**src/rtl/uart_tx_arbiter.sv**
```systemverilog
`timescale 1ns/1ps
// uart_tx_arbiter
//   Shares one byte-wide Uart transmitter among four requesters. A requester
//   wins a round-robin arbitration and then owns the Uart until its message
//   ends. A message ends when a byte flagged LAST has been handed to the Uart,
//   or when the owner stays silent for TIMEOUT cycles. Accepted bytes pass
//   through a single holding register. This register decouples the
//   requester handshake from the Uart handshake.
//
// Ports
//   clk          single clock, rising edge
//   rst          asynchronous active-high reset
//   req_valid    [3:0]  per-requester byte valid
//   req_data     [31:0] per-requester byte, requester i on [8i+7:8i]
//   req_last     [3:0]  per-requester end-of-message flag
//   req_ready    [3:0]  per-requester accept (owner only, at most one bit set)
//   uart_in      [7:0]  byte presented to the Uart (holding register)
//   uart_oe      byte-present strobe; transfers when uart_rdy is also high
//   uart_rdy     Uart ready
//   grant        [3:0]  one-hot current owner, zero when idle
//   timeout_evt  one-cycle pulse when a grant is revoked by inactivity
module uart_tx_arbiter #(
  parameter int unsigned TIMEOUT = 1023
) (
  input  logic        clk,
  input  logic        rst,
  input  logic [3:0]  req_valid,
  input  logic [31:0] req_data,
  input  logic [3:0]  req_last,
  output logic [3:0]  req_ready,
  output logic [7:0]  uart_in,
  output logic        uart_oe,
  input  logic        uart_rdy,
  output logic [3:0]  grant,
  output logic        timeout_evt
);

  typedef enum logic [1:0] {
    IDLE  = 2'd0,
    LOCK  = 2'd1,
    DRAIN = 2'd2
  } state_t;

  // The counter value whose next starved cycle revokes the grant.
  localparam logic [9:0] CNT_LAST = 10'(TIMEOUT - 1);

  state_t      state, state_nxt;
  logic [1:0]  ptr;
  logic [1:0]  owner;
  logic [1:0]  pick;
  logic        pick_found;
  logic [7:0]  hold;
  logic        hold_v;
  logic        hold_last;
  logic [9:0]  cnt;

  logic        owner_valid;
  logic        owner_last;
  logic [7:0]  owner_byte;
  logic        accept;
  logic        xfer;
  logic        starve;
  logic        expire;
  logic        finish;

  // Round-robin search beginning at ptr. The index arithmetic is two bits
  // wide, so it wraps from 3 to 0.
  always_comb begin : arbitrate
    // NOTE: every combinational output gets a default first, so no path leaves it unassigned and no latch is inferred.
    pick       = ptr;
    pick_found = 1'b0;
    for (int k = 0; k < 4; k++) begin
      if (!pick_found && req_valid[ptr + 2'(k)]) begin
        pick       = ptr + 2'(k);
        pick_found = 1'b1;
      end
    end
  end

  // Only the owner's lane is looked at; other lanes are ignored.
  always_comb begin : owner_mux
    owner_valid = req_valid[owner];
    owner_last  = req_last[owner];
    owner_byte  = req_data[{owner, 3'b000} +: 8];
  end

  // Accept and transfer are mutually exclusive. Ready is the inverse of
  // hold_v, so the peak rate is one byte every two cycles.
  always_comb begin : handshakes
    accept = (state == LOCK) && !hold_v && owner_valid;
    xfer   = hold_v && uart_rdy;
    starve = (state == LOCK) && !hold_v && !owner_valid;
    expire = starve && (cnt == CNT_LAST);
    finish = (state == DRAIN) && xfer && hold_last;
  end

  always_comb begin : fsm_next
    state_nxt = state;
    req_ready = 4'b0000;
    grant     = 4'b0000;
    uart_in   = hold;
    uart_oe   = hold_v;
    unique case (state)
      IDLE: begin
        if (pick_found) state_nxt = LOCK;
      end
      LOCK: begin
        grant            = 4'b0001 << owner;
        req_ready[owner] = !hold_v;
        if (accept && owner_last) state_nxt = DRAIN;
        else if (expire)          state_nxt = IDLE;
      end
      DRAIN: begin
        grant = 4'b0001 << owner;
        if (finish) state_nxt = IDLE;
      end
      default: state_nxt = IDLE;
    endcase
  end

  always_ff @(posedge clk or posedge rst) begin : fsm_reg
    // NOTE: sequential state uses non-blocking assignments, so every register samples pre-edge values regardless of block order.
    if (rst) state <= IDLE;
    else     state <= state_nxt;
  end

  always_ff @(posedge clk or posedge rst) begin : datapath
    // NOTE: the byte register is reset too, because the Uart must see 8'h00 on uart_in while held in reset, not stale data.
    if (rst) begin
      ptr         <= 2'd0;
      owner       <= 2'd0;
      hold        <= 8'h00;
      hold_v      <= 1'b0;
      hold_last   <= 1'b0;
      cnt         <= 10'd0;
      timeout_evt <= 1'b0;
    end else begin
      timeout_evt <= expire;

      if ((state == IDLE) && pick_found) owner <= pick;

      if (accept) begin
        hold      <= owner_byte;
        hold_v    <= 1'b1;
        hold_last <= owner_last;
      end else if (xfer) begin
        hold_v    <= 1'b0;
        hold_last <= 1'b0;
      end

      // The finishing owner becomes the lowest priority for the next round.
      if (finish || expire) ptr <= owner + 2'd1;

      // Count only starved LOCK cycles. A byte waiting on a stalled Uart
      // holds the count, because starve requires hold_v low.
      if ((state != LOCK) || accept || expire) cnt <= 10'd0;
      else if (starve)                        cnt <= cnt + 10'd1;
    end
  end

endmodule

```
**config.mk**
```make
export PLATFORM = asap7
export DESIGN_NAME = uart_tx_arbiter
export DESIGN_NICKNAME = d
export VERILOG_FILES = /design/src/rtl/uart_tx_arbiter.sv
export SDC_FILE = /design/constraint.sdc
export NUM_CORES = 1
export LEC_CHECK = 0
export BUFFER_PORTS_ARGS = -buffer_cell BUFx3_ASAP7_75t_R
export CAP_MARGIN = 30
export CORE_MARGIN = 1
export CORE_UTILIZATION = 55
export CORNER = TC
export CTS_BUF_LIST = BUFx4_ASAP7_75t_R
export CTS_CLUSTER_SIZE = 14
export DETAILED_ROUTE_END_ITERATION = 10
export GPL_TIMING_DRIVEN = 0
export PLACE_DENSITY = 0.9
export SLEW_MARGIN = 20
export SYNTH_ARGS = -nofsm -noshare
export SYNTH_HDL_FRONTEND = slang
export SYNTH_SLANG_ARGS = --single-unit
```
**constraint.sdc**
```tcl
# times in ps, capacitances in fF
create_clock -name clk -period 305 [get_ports clk]
set_input_delay 45.75 -clock clk [delete_from_list [all_inputs] [get_ports clk]]
set_output_delay 45.75 -clock clk [all_outputs]
set_load 0.5 [all_outputs]
```
==> results by group, run 1 <==
Yosys
  • Most frequent cell after synthesis: INVx1
  • Most used flip-flop cell after synthesis: DFFASRHQNx1
  • Commonest cells post-synth: INVx1 (41), DFFASRHQNx1 (27), NAND2x1 (24)
  • Top cell type's share of synthesized area: 36.1%
  • Synthesized area: 28.3 µm²
  • Syn. warnings: 1
  • Synth Instances: 229
  • Synth cell types: 29
  • Syn avg cell area: 0.124 µm²
  • Largest cells by area after synthesis: DFFASRHQNx1 (36%), OA211x2 (9.5%), NAND2x1 (7.4%)
  • Post-synth ARST share: 100%
  • Seq/Total Area, Yosys: 36.1%
  • Yosys reg bits: 27
  • Cell taking the most area after synthesis: DFFASRHQNx1

STA
  • Actual slew at the worst max-slew pin: 236 ps
  • Max Clk Rate: 3350 MHz
  • Skew final: 3.85 ps
  • RSZ-0062 raised after global routing: false
  • Slew HR: a little over a quarter
  • Final Hold Slack: 12.9 ps
  • Final Worst Setup Slack: 6.47 ps
  • Slew Limit Fails: 0
  • Min cycle time layout: 299 ps
  • Fin. Hold Viols: 0
  • Setup Viol. Count Final: 0
  • Setup TNS: 0 ps
  • Period utilisation layout: 97.9%

Setup path
  • Critical path cell sequence: INVx2, NAND2x2, NAND2x1, AND3x1, BUFx3
  • Slowest cell on crit path: DFFASRHQNx1
  • CP startpoint kind: register
  • CP peak stage delay: roughly 86 ps
  • CP required: 259 ps
  • Worst Setup Path Type: register to output pin
  • WP data arrival: 253 ps
  • Critical path fanouts, max: 6
  • Crit. End Element: output pin

Clocking
  • CTS tree: built
  • Deepest clock path buffer count: 2
  • CTS root buf: BUFx4
  • TritonCTS buffer count: 3
  • H-tree Lvls: 1
  • Clk sinks: 27
  • Clock Pin Slew Worst Setup and Hold Paths: between 30 and 40 ps
  • Worst skew pair latency: 56 ps

Final layout
  • Fillers: 288
  • Antenna Cells: 0
  • Nets: 366
  • Final core utilization: between 70% and 80%
  • Share of layout cells above drive strength 1: 38.5%
  • Synthesis-to-finish area growth: 30.6%

Detailed routing
  • Post-DRT Antenna Nets: 0
  • Routed wire length: 635 µm
  • Vias: 2367
  • DR DRC count: 0
  • DR pass1 iterations: 3
  • Wire per inst: 1.70 µm
  • DRT iter0 DRCs: 43
  • Vias per Instance: 6.33

Place
  • GPL Wtd Cong: 0.554
  • Place WS: 12.0 ps
  • DP HPWL: around 500 µm
  • Port Buf Inserts: a little under 60

Floorplanning
  • Placement row count: 26
  • Ports: 61
  • Total core area: 50.0 µm²
  • Die height: a little over 9 µm
  • Die Span X: 9.18 µm
  • Initial Utilization: 56.6%
  • Die area: 84.2 µm²

Global route
  • Largest net degree at the start of global routing: 28
  • Number of global-route vias before repair: roughly 2.3k
  • GRT overflow: 0
  • All-Layer GR Usage: 9.43%
  • First-pass GRT wire length: 1.04 mm

Status
  • Status: finished clean

Flow run
  • Max Cap Viol: 0

Min path
  • Hold crit path type: input port to register

Power and ir drop
  • Peak supply drop: 4.91 mV
  • P_leak: 27.6 nW
  • PwrDens: 16200 nW/µm²
## cells in the final DEF, fill, tap and decap left out
| master | instances |
|---|---|
| AND5x1 | 1 |
| INVx1 | 39 |
| AO31x2 | 1 |
| OA21x2 | 1 |
| INVx3 | 1 |
| OR4x2 | 1 |
| AO22x1 | 1 |
| AO21x1 | 6 |
| AOI211x1 | 3 |
| OR3x1 | 17 |
| AND2x2 | 7 |
| OAI21x1 | 16 |
| INVx4 | 1 |
| OA211x2 | 23 |
| OR4x1 | 6 |
| DFFASRHQNx1 | 27 |
| AND3x1 | 13 |
| OAI22x1 | 1 |
| XOR2x2 | 4 |
| BUFx4 | 3 |
| NAND2x1 | 23 |
| AO32x1 | 1 |
| XNOR2x2 | 2 |
| BUFx2 | 7 |
| AND4x1 | 4 |
| AOI21x1 | 3 |
| NOR2x1 | 10 |
| INVx2 | 3 |
| TIEHIx1 | 27 |
| NAND2x2 | 1 |
| OR2x2 | 1 |
| BUFx3 | 68 |
## cells by family after synthesis
group                     synth area share (%)
AOI/OAI and AO/OA                         23.6
xor gates and xnor gates                  3.40
buffers and inverters                     10.1
DFF                                       36.1
other                                    0.154
and+or+nand+nor                           26.7
## worst max-delay path, delay by kind of cell, from the launching register on
family / cells / cell delay (ps)
buffers and inverters: 2 / 44
flip-flops: 1 / 86
AND/OR/NAND/NOR: 3 / 65
## through the flow
step,std cells,power (mW),instance area (µm²)
2_1_floorplan,255,0.440,29.5
3_3_place_gp,365,0.527,36.1
3_5_place_dp,365,0.533,36.1
4_1_cts,372,0.593,36.7
5_1_grt,374,0.621,37.0
6_report,374,0.599,37.0
## layout make-up
cell class                 instances  area (µm²)  area share, %
sequential                        27        10.2           27.7
timing repair buffer              63        5.50           14.9
multi-input combinational        146        15.3           41.2
tie                               27        1.18           3.19
clock inverter                     1      0.0875          0.236
tap                               52        1.52           4.10
clock buffer                       3       0.306          0.828
buffer                            12       0.962           2.60
inverter                          43        1.95           5.28
## routing by layer
layer  wire length (µm)  global-route usage, %  up-vias
M1                    -                      -      931
M2                  219                   20.3     1221
M3                  313                   19.2      176
M4                   53                   1.29       39
M5                   49                   5.11        0
M6                    0                      0        0
M7                    0                      0        -
## sequential cells by signal, summed over array words and instances, names as in the netlist
signal	cells
cnt	10
hold_last	1
owner	2
ptr	2
state	2
timeout_evt	1
uart_in	8
uart_oe	1
## timing repair
action | CTS | global route
setup endpoints to repair | 8 | 6
setup buffers | 2 | 2
gates resized for setup | 3 | 2
hold buffers | 1 | 0
endpoints found under the hold margin | 1 | 0
## worst paths after layout
path / slack, ps / from / endpoint / cells past startpoint
worst max-delay path: 6 / state[1] / grant[0] / 5
worst min-delay path: 13 / uart_rdy / uart_oe / 3
worst max register to register: 23 / cnt[1] / cnt[9] / 5
worst min register to register: 55 / uart_in[0] / uart_in[0] / 1
max in group asynchronous: 222 / rst / owner[1] / 2
min in group asynchronous: 42 / rst / timeout_evt / 2
## report_power, final
part | internal (mW) | total, mW | switching (mW)
clock | 0.0197 | 0.0540 | 0.0343
combinational | 0.186 | 0.385 | 0.199
sequential | 0.132 | 0.160 | 0.0284
Note: power is estimated with default switching activity, not from simulation.
==> inputs of run 2 (changes only) <==
--- a/config.mk
+++ b/config.mk
@@ -8,13 +8,13 @@
 export BUFFER_PORTS_ARGS = -buffer_cell BUFx3_ASAP7_75t_R
 export CAP_MARGIN = 30
 export CORE_MARGIN = 1
-export CORE_UTILIZATION = 55
+export CORE_UTILIZATION = 59
 export CORNER = TC
 export CTS_BUF_LIST = BUFx4_ASAP7_75t_R
 export CTS_CLUSTER_SIZE = 14
 export DETAILED_ROUTE_END_ITERATION = 10
 export GPL_TIMING_DRIVEN = 0
-export PLACE_DENSITY = 0.9
+export PLACE_DENSITY = 0.95
 export SLEW_MARGIN = 20
 export SYNTH_ARGS = -nofsm -noshare
 export SYNTH_HDL_FRONTEND = slang
==> constraint.sdc (replaced) <==
# times in ps, capacitances in fF
create_clock -name clk -period 360 [get_ports clk]
set_input_delay 54 -clock clk [delete_from_list [all_inputs] [get_ports clk]]
set_output_delay 54 -clock clk [all_outputs]
set_load 0.5 [all_outputs]
==> run 2 against run 1 <==
  * Die area down 5.3%
  * Setup slack better by 22 ps
  * Combinational power down 19%
  * Clock skew down 0.41 ps
  * Largest cell class unchanged
==> results by group, run 2 (synthesis gave the netlist of run 1 again) <==
Setup path
  • Critical path cell sequence: BUFx2, BUFx2, INVx1, AND3x1, BUFx3
  • WP data arrival: 277 ps (+25 ps)
  • Critical path fanouts, max: 10 (+4)
  • Most frequent cell on the critical path: BUFx2
  • Slowest cell on crit path: DFFASRHQNx1
  • Register-to-register setup slack: 70 ps (+47 ps)
  • CP Buf/Inv Count: 4 (+2)
  • CP required: 306 ps (+47 ps)
  • Crit. End Element: output pin
  • Worst Setup Path Type: register to output pin
  • Cell type group with the largest total delay on the critical path: buffers and inverters
  • CP startpoint kind: register
  • CP peak stage delay: 76 ps (-10 ps)

Clocking
  • CTS tree: built
  • CTS root buf: BUFx4
  • TritonCTS buffer count: 3 (unchanged)
  • H-tree Lvls: 1 (unchanged)
  • Worst skew pair latency: 55 ps (about the same)
  • Hold-fix buffers, CTS: 0 (-1)
  • Deepest clock path buffer count: 2 (unchanged)
  • Clock Pin Slew Worst Setup and Hold Paths: 29 ps (-2 ps)
  • Post-CTS Setup Inserts: 0 (-2)
  • Clk sinks: 27 (unchanged)
  • PostCTS Resize Cnt: 0 (-3)

Detailed routing
  • DR pass1 iterations: 4 (+1)
  • Routed wire length: 626 µm (-1.4%)
  • DRT iter0 DRCs: 65 (+51%)
  • DR DRC count: 0 (unchanged)
  • Wire per inst: 1.71 µm (+0.46%)
  • Vias: 2401 (+1.4%)
  • Post-DRT Antenna Nets: 0 (unchanged)
  • Vias per Instance: 6.54 (+3.4%)

Final layout
  • Footprint of the multi-input gates: 15.2 µm² (-0.38%)
  • Most common cell after layout, fill and taps aside: BUFx3
  • Share of layout cells above drive strength 1: 36.6% (-1.9 points)
  • Largest Register: cnt
  • Commonest cells after routing, fill and taps aside: BUFx3 (62), INVx1 (41), DFFASRHQNx1 (27), TIEHIx1 (27), NAND2x1 (24)
  • Fillers: 247 (-14%)
  • Synthesis-to-finish area growth: 28.5%
  • Antenna Cells: 0 (unchanged)
  • FF+latch area: 10.2 µm² (unchanged)
  • Nets: 361 (-1.4%)
  • Largest register FFs: 10 (unchanged)

STA
  • Setup TNS: 0 ps (unchanged)
  • Final Worst Setup Slack: 28.5 ps (+22.0 ps)
  • Max Clk Rate: 3020 MHz
  • Slew Limit Fails: 0 (unchanged)
  • Fin. Hold Viols: 0 (unchanged)
  • Slew HR: 23.7% (-2.5 points)
  • Skew final: 3.44 ps (-0.415 ps)
  • Actual slew at the worst max-slew pin: 244 ps (+8.06 ps)
  • RSZ-0062 raised after global routing: false
  • Min cycle time layout: 331 ps
  • Period utilisation layout: between 90% and 100%
  • Setup Viol. Count Final: 0 (unchanged)

Floorplanning
  • Die Span X: 8.93 µm (-2.7%)
  • Total core area: 46.3 µm² (-7.5%)
  • Initial Utilization: 61.2% (+4.6 points)
  • Die area: 79.7 µm² (-5.3%)
  • Placement row count: 25 (-3.8%)
  • Die height: 8.93 µm (-2.7%)
  • Ports: 61 (unchanged)

Place
  • Place WS: 66.6 ps (+54.6 ps)
  • Port Buf Inserts: 58 (unchanged)
  • GPL Wtd Cong: 0.512 (-7.6%)
  • DP HPWL: 494 µm (-1.4%)

Status
  • Status: finished clean

Min path
  • Hold crit path type: input port to register

Power and ir drop
  • P_leak: 26.8 nW (-2.8%)
  • Peak supply drop: 3.91 mV (-20%)
  • Power consumption: 0.494 mW (-17%)
  • PwrDens: 13600 nW/µm² (-16%)

Global route
  • GRT overflow: 0 (unchanged)
  • Number of global-route vias before repair: 2357 (+1.3%)
  • All-Layer GR Usage: 10.0% (+0.60 points)
  • First-pass GRT wire length: 1.02 mm (-2.2%)
  • Largest net degree at the start of global routing: 28 (unchanged)

Flow run
  • Max Cap Viol: 0 (unchanged)
[run 2: path summary, 6_finish.rpt]
path	cells past startpoint	endpoint	start
setup / recovery	5	grant[1]	owner[0]
hold / removal	2	uart_oe	uart_rdy
setup reg to reg	6	uart_in[0]	owner[0]
hold reg to reg	1	uart_in[1]	uart_in[1]
max in group asynchronous	2	owner[0]	rst
min in group asynchronous	2	cnt[1]	rst
[run 2: worst register-to-register path, stage delays in order, from the launching register on]
cell and delay [ps]:
DFFASRHQNx1 76, BUFx2 41, OA211x2 44, OR3x1 35, BUFx3 31, OR3x1 38, OAI21x1 10
[run 2: layer usage]
layer  vias up  routed length (µm)  GRT usage, %
M1         921                   -             -
M2        1250                 189          19.9
M3         182                 312          21.6
M4          48                  72          1.73
M5           0                  51          5.55
M6           0                   0             0
M7           -                   0             0
[run 2: where the power goes]
part | internal (mW) | switching [mW]
Clock | 0.0166 | 0.0285
Sequential | 0.112 | 0.0267
Combinational | 0.150 | 0.161
[run 2: layout make-up]
class,count,share of cell area (%)
timing repair buffer,58,13.9
buffer,12,2.56
multi-input combinational,146,41.7
tie,27,3.25
inverter,43,5.29
clock inverter,1,0.240
sequential,27,28.1
clock buffer,3,0.841
tap,50,4.01
[run 2: stage by stage]
step,cell area [µm²],instances,util (%),hold slack (ps)
final,36.4,367,78.6,4.35
after floorplan,29.5,255,-,50.8
after global placement,36.0,363,77.8,56.3
after CTS,36.4,367,78.6,4.46
after global routing,36.4,367,78.6,3.85
after detailed placement,36.0,363,77.8,57.0
==> inputs of run 3 (changes only) <==
--- a/config.mk
+++ b/config.mk
@@ -7,6 +7,7 @@
 export LEC_CHECK = 0
 export BUFFER_PORTS_ARGS = -buffer_cell BUFx3_ASAP7_75t_R
 export CAP_MARGIN = 30
+export CORE_ASPECT_RATIO = 1.5
 export CORE_MARGIN = 1
 export CORE_UTILIZATION = 59
 export CORNER = TC
==> run 3 against run 2 <==
  * Sequential cell count is the same
  * Via count shrank 3.2%
  * Core utilization shrank 0.42 points
  * Sequential power is essentially flat
  * Routed wire length shrank 9.1%
  * Largest power group unchanged
  * Count of clock-buffer cells in the layout grew 1
  * Global-route usage shrank 0.82 points
  * Sequential share of layout area shrank 0.28 points
  * Critical path depth is the same
  * Largest cell class unchanged
  * Critical path type unchanged
  * Final cell count grew 3.3%
==> results by group, run 3 (synthesis gave the netlist of run 1 again) <==
Clocking
  • TritonCTS buffer count: 3 (unchanged)
  • Deepest clock path buffer count: 2 (unchanged)
  • CTS root buf: BUFx4
  • PostCTS Resize Cnt: 0 (unchanged)
  • Worst skew pair latency: 55 ps (about the same)
  • Post-CTS Setup Inserts: 0 (unchanged)
  • H-tree Lvls: 1 (unchanged)
  • Clock Pin Slew Worst Setup and Hold Paths: 26 ps (-3 ps)
  • CTS tree: built
  • Clk sinks: 27 (unchanged)
  • Hold-fix buffers, CTS: 0 (unchanged)

Detailed routing
  • Wire per inst: 1.50 µm (-12%)
  • DR pass1 iterations: 4 (unchanged)
  • DRT iter0 DRCs: 70 (+7.7%)
  • Vias per Instance: 6.13 (-6.3%)
  • Routed length on M4: 72 µm (unchanged)
  • WL M2: 164 µm (-13%)
  • Post-DRT Antenna Nets: 0 (unchanged)
  • M3 wire len: 297 µm (-4.8%)
  • DR DRC count: 0 (unchanged)
  • Routed wire length: 569 µm (-9.1%)
  • Vias: 2324 (-3.2%)

Setup path
  • Critical path fanouts, max: 10 (unchanged)
  • RR Startpoint: owner[0]
  • Register-to-register setup slack: 68 ps (-2 ps)
  • Crit. End Element: output pin
  • Reg2reg end: uart_in[7]
  • CP startpoint kind: register
  • WP data arrival: 276 ps (about the same)
  • R2r worst-path depth: 6 (unchanged)
  • Worst Setup Path Type: register to output pin
  • CP required: 306 ps (about the same)

Floorplanning
  • Total core area: 47.0 µm² (+1.5%)
  • Placement row count: 31 (+24%)
  • Die height: 10.5 µm (+17%)
  • Die Span X: 7.66 µm (-14%)
  • Initial Utilization: 60.3% (-0.93 points)
  • Ports: 61 (unchanged)
  • Die area: 80.3 µm² (+0.71%)

Place
  • Port Buf Inserts: 58 (unchanged)
  • DP HPWL: 472 µm (-4.4%)
  • GPL Wtd Cong: 0.528 (+3.2%)
  • Placed Cells: 375 (+3.3%)
  • Area after DPL: 36.3 µm² (+0.97%)

Final layout
  • Nets: 361 (unchanged)
  • Largest register FFs: 10 (unchanged)
  • Commonest cells after routing, fill and taps aside: BUFx3 (62), INVx1 (41), DFFASRHQNx1 (27), TIEHIx1 (27), NAND2x1 (24)
  • Share of layout cells above drive strength 1: 36.6% (unchanged)
  • Most common cell after layout, fill and taps aside: BUFx3
  • Design Area, Final: 36.8 µm² (+1.0%)
  • Non-filler cells, final: 379 (+3.3%)
  • Antenna Cells: 0 (unchanged)
  • Largest Register: cnt
  • Synthesis-to-finish area growth: 29.7%

STA
  • RSZ-0062 raised after global routing: false
  • Setup TNS: 0 ps (unchanged)
  • Max Clk Rate: 3030 MHz (+0.38%)
  • Slew Limit Fails: 0 (unchanged)
  • Skew final: 3.33 ps (-0.105 ps)
  • Actual slew at the worst max-slew pin: 219 ps (-25.3 ps)
  • Fin. Hold Viols: 0 (unchanged)
  • Period utilisation layout: 91.7% (-0.35 points)
  • Slew HR: 31.6% (+7.9 points)
  • Setup Viol. Count Final: 0 (unchanged)
  • Min cycle time layout: 330 ps (-1.25 ps)

Global route
  • Grt M3 use: 19.3% (-2.3 points)
  • All-Layer GR Usage: 9.21% (-0.82 points)
  • GRT overflow: 0 (unchanged)
  • Number of global-route vias before repair: 2326 (-1.3%)
  • M2 Use GR: 17.7% (-2.2 points)
  • First-pass GRT wire length: 986 µm (-3.2%)
  • Grt peak-use layer: M3
  • M4 Resource Use GR: 3.46% (+1.7 points)
  • Largest net degree at the start of global routing: 28 (unchanged)

Power and ir drop
  • Power consumption: 0.491 mW (-0.71%)
  • P_leak: 26.9 nW (about the same)
  • PwrDens: 13300 nW/µm² (-1.7%)
  • Peak supply drop: 6.92 mV (+77%)

Min path
  • Cell depth of the worst hold path: 2 (unchanged)
  • Hold path startpoint: uart_rdy
  • Worst hold path endpoint: uart_oe
  • Hold crit path type: input port to register

Flow run
  • Max Cap Viol: 0 (unchanged)

Status
  • Status: finished clean
## run 3: cell count changes in the layout (fill, tap and decap cells not counted)
cell | before | now
BUFx4 | 3 | 4
INVx4 | 1 | 0
## run 3: stage by stage
stage,hold slack [ps],setup slack [ps],util [%]
2_1_floorplan,50.8,84.2,-
6_report,7.12,29.8,78.2
3_3_place_gp,56.7,67.2,77.3
4_1_cts,6.48,30.7,78.2
3_5_place_dp,57.3,68.9,77.3
5_1_grt,5.73,17.5,78.2
## run 3: metal layers
layer / vias up / share of wire [%]
M7: - / 0
M6: 0 / 0
M5: 0 / 6.0
M4: 35 / 13
M3: 168 / 52
M2: 1200 / 29
M1: 921 / -
## run 3: worst max-delay path by stage
stage,from,endpoint,depth (start not counted)
CTS,owner[0],grant[1],5
detailed placement,owner[0],uart_in[7],6
global route,owner[0],grant[1],5
global placement,owner[0],uart_in[7],6
finish,owner[0],grant[1],5
floorplan,owner[0],uart_in[0],6
## run 3: area by class of cell
cell class,count,area (µm²)
Fill cell,253,10.2
Timing Repair Buffer,58,5.07
Clock buffer,4,0.408
Sequential cell,27,10.2
Inverter,43,1.92
Tie cell,27,1.18
Multi-Input combinational cell,146,15.2
Tap cell,62,1.81
Buffer,12,0.933
## run 3: worst max-delay path, stage by stage, from the launching register on
cell	delay [ps]
DFFASRHQNx1	76
BUFx2	41
BUFx2	39
INVx1	19
AND3x1	27
BUFx3	17
## run 3: power by group
group          internal [mW]  switching, mW  total (mW)
logic                  0.150          0.158       0.308
registers              0.112         0.0262       0.138
clock network         0.0201         0.0247      0.0448
total                  0.282          0.209       0.491
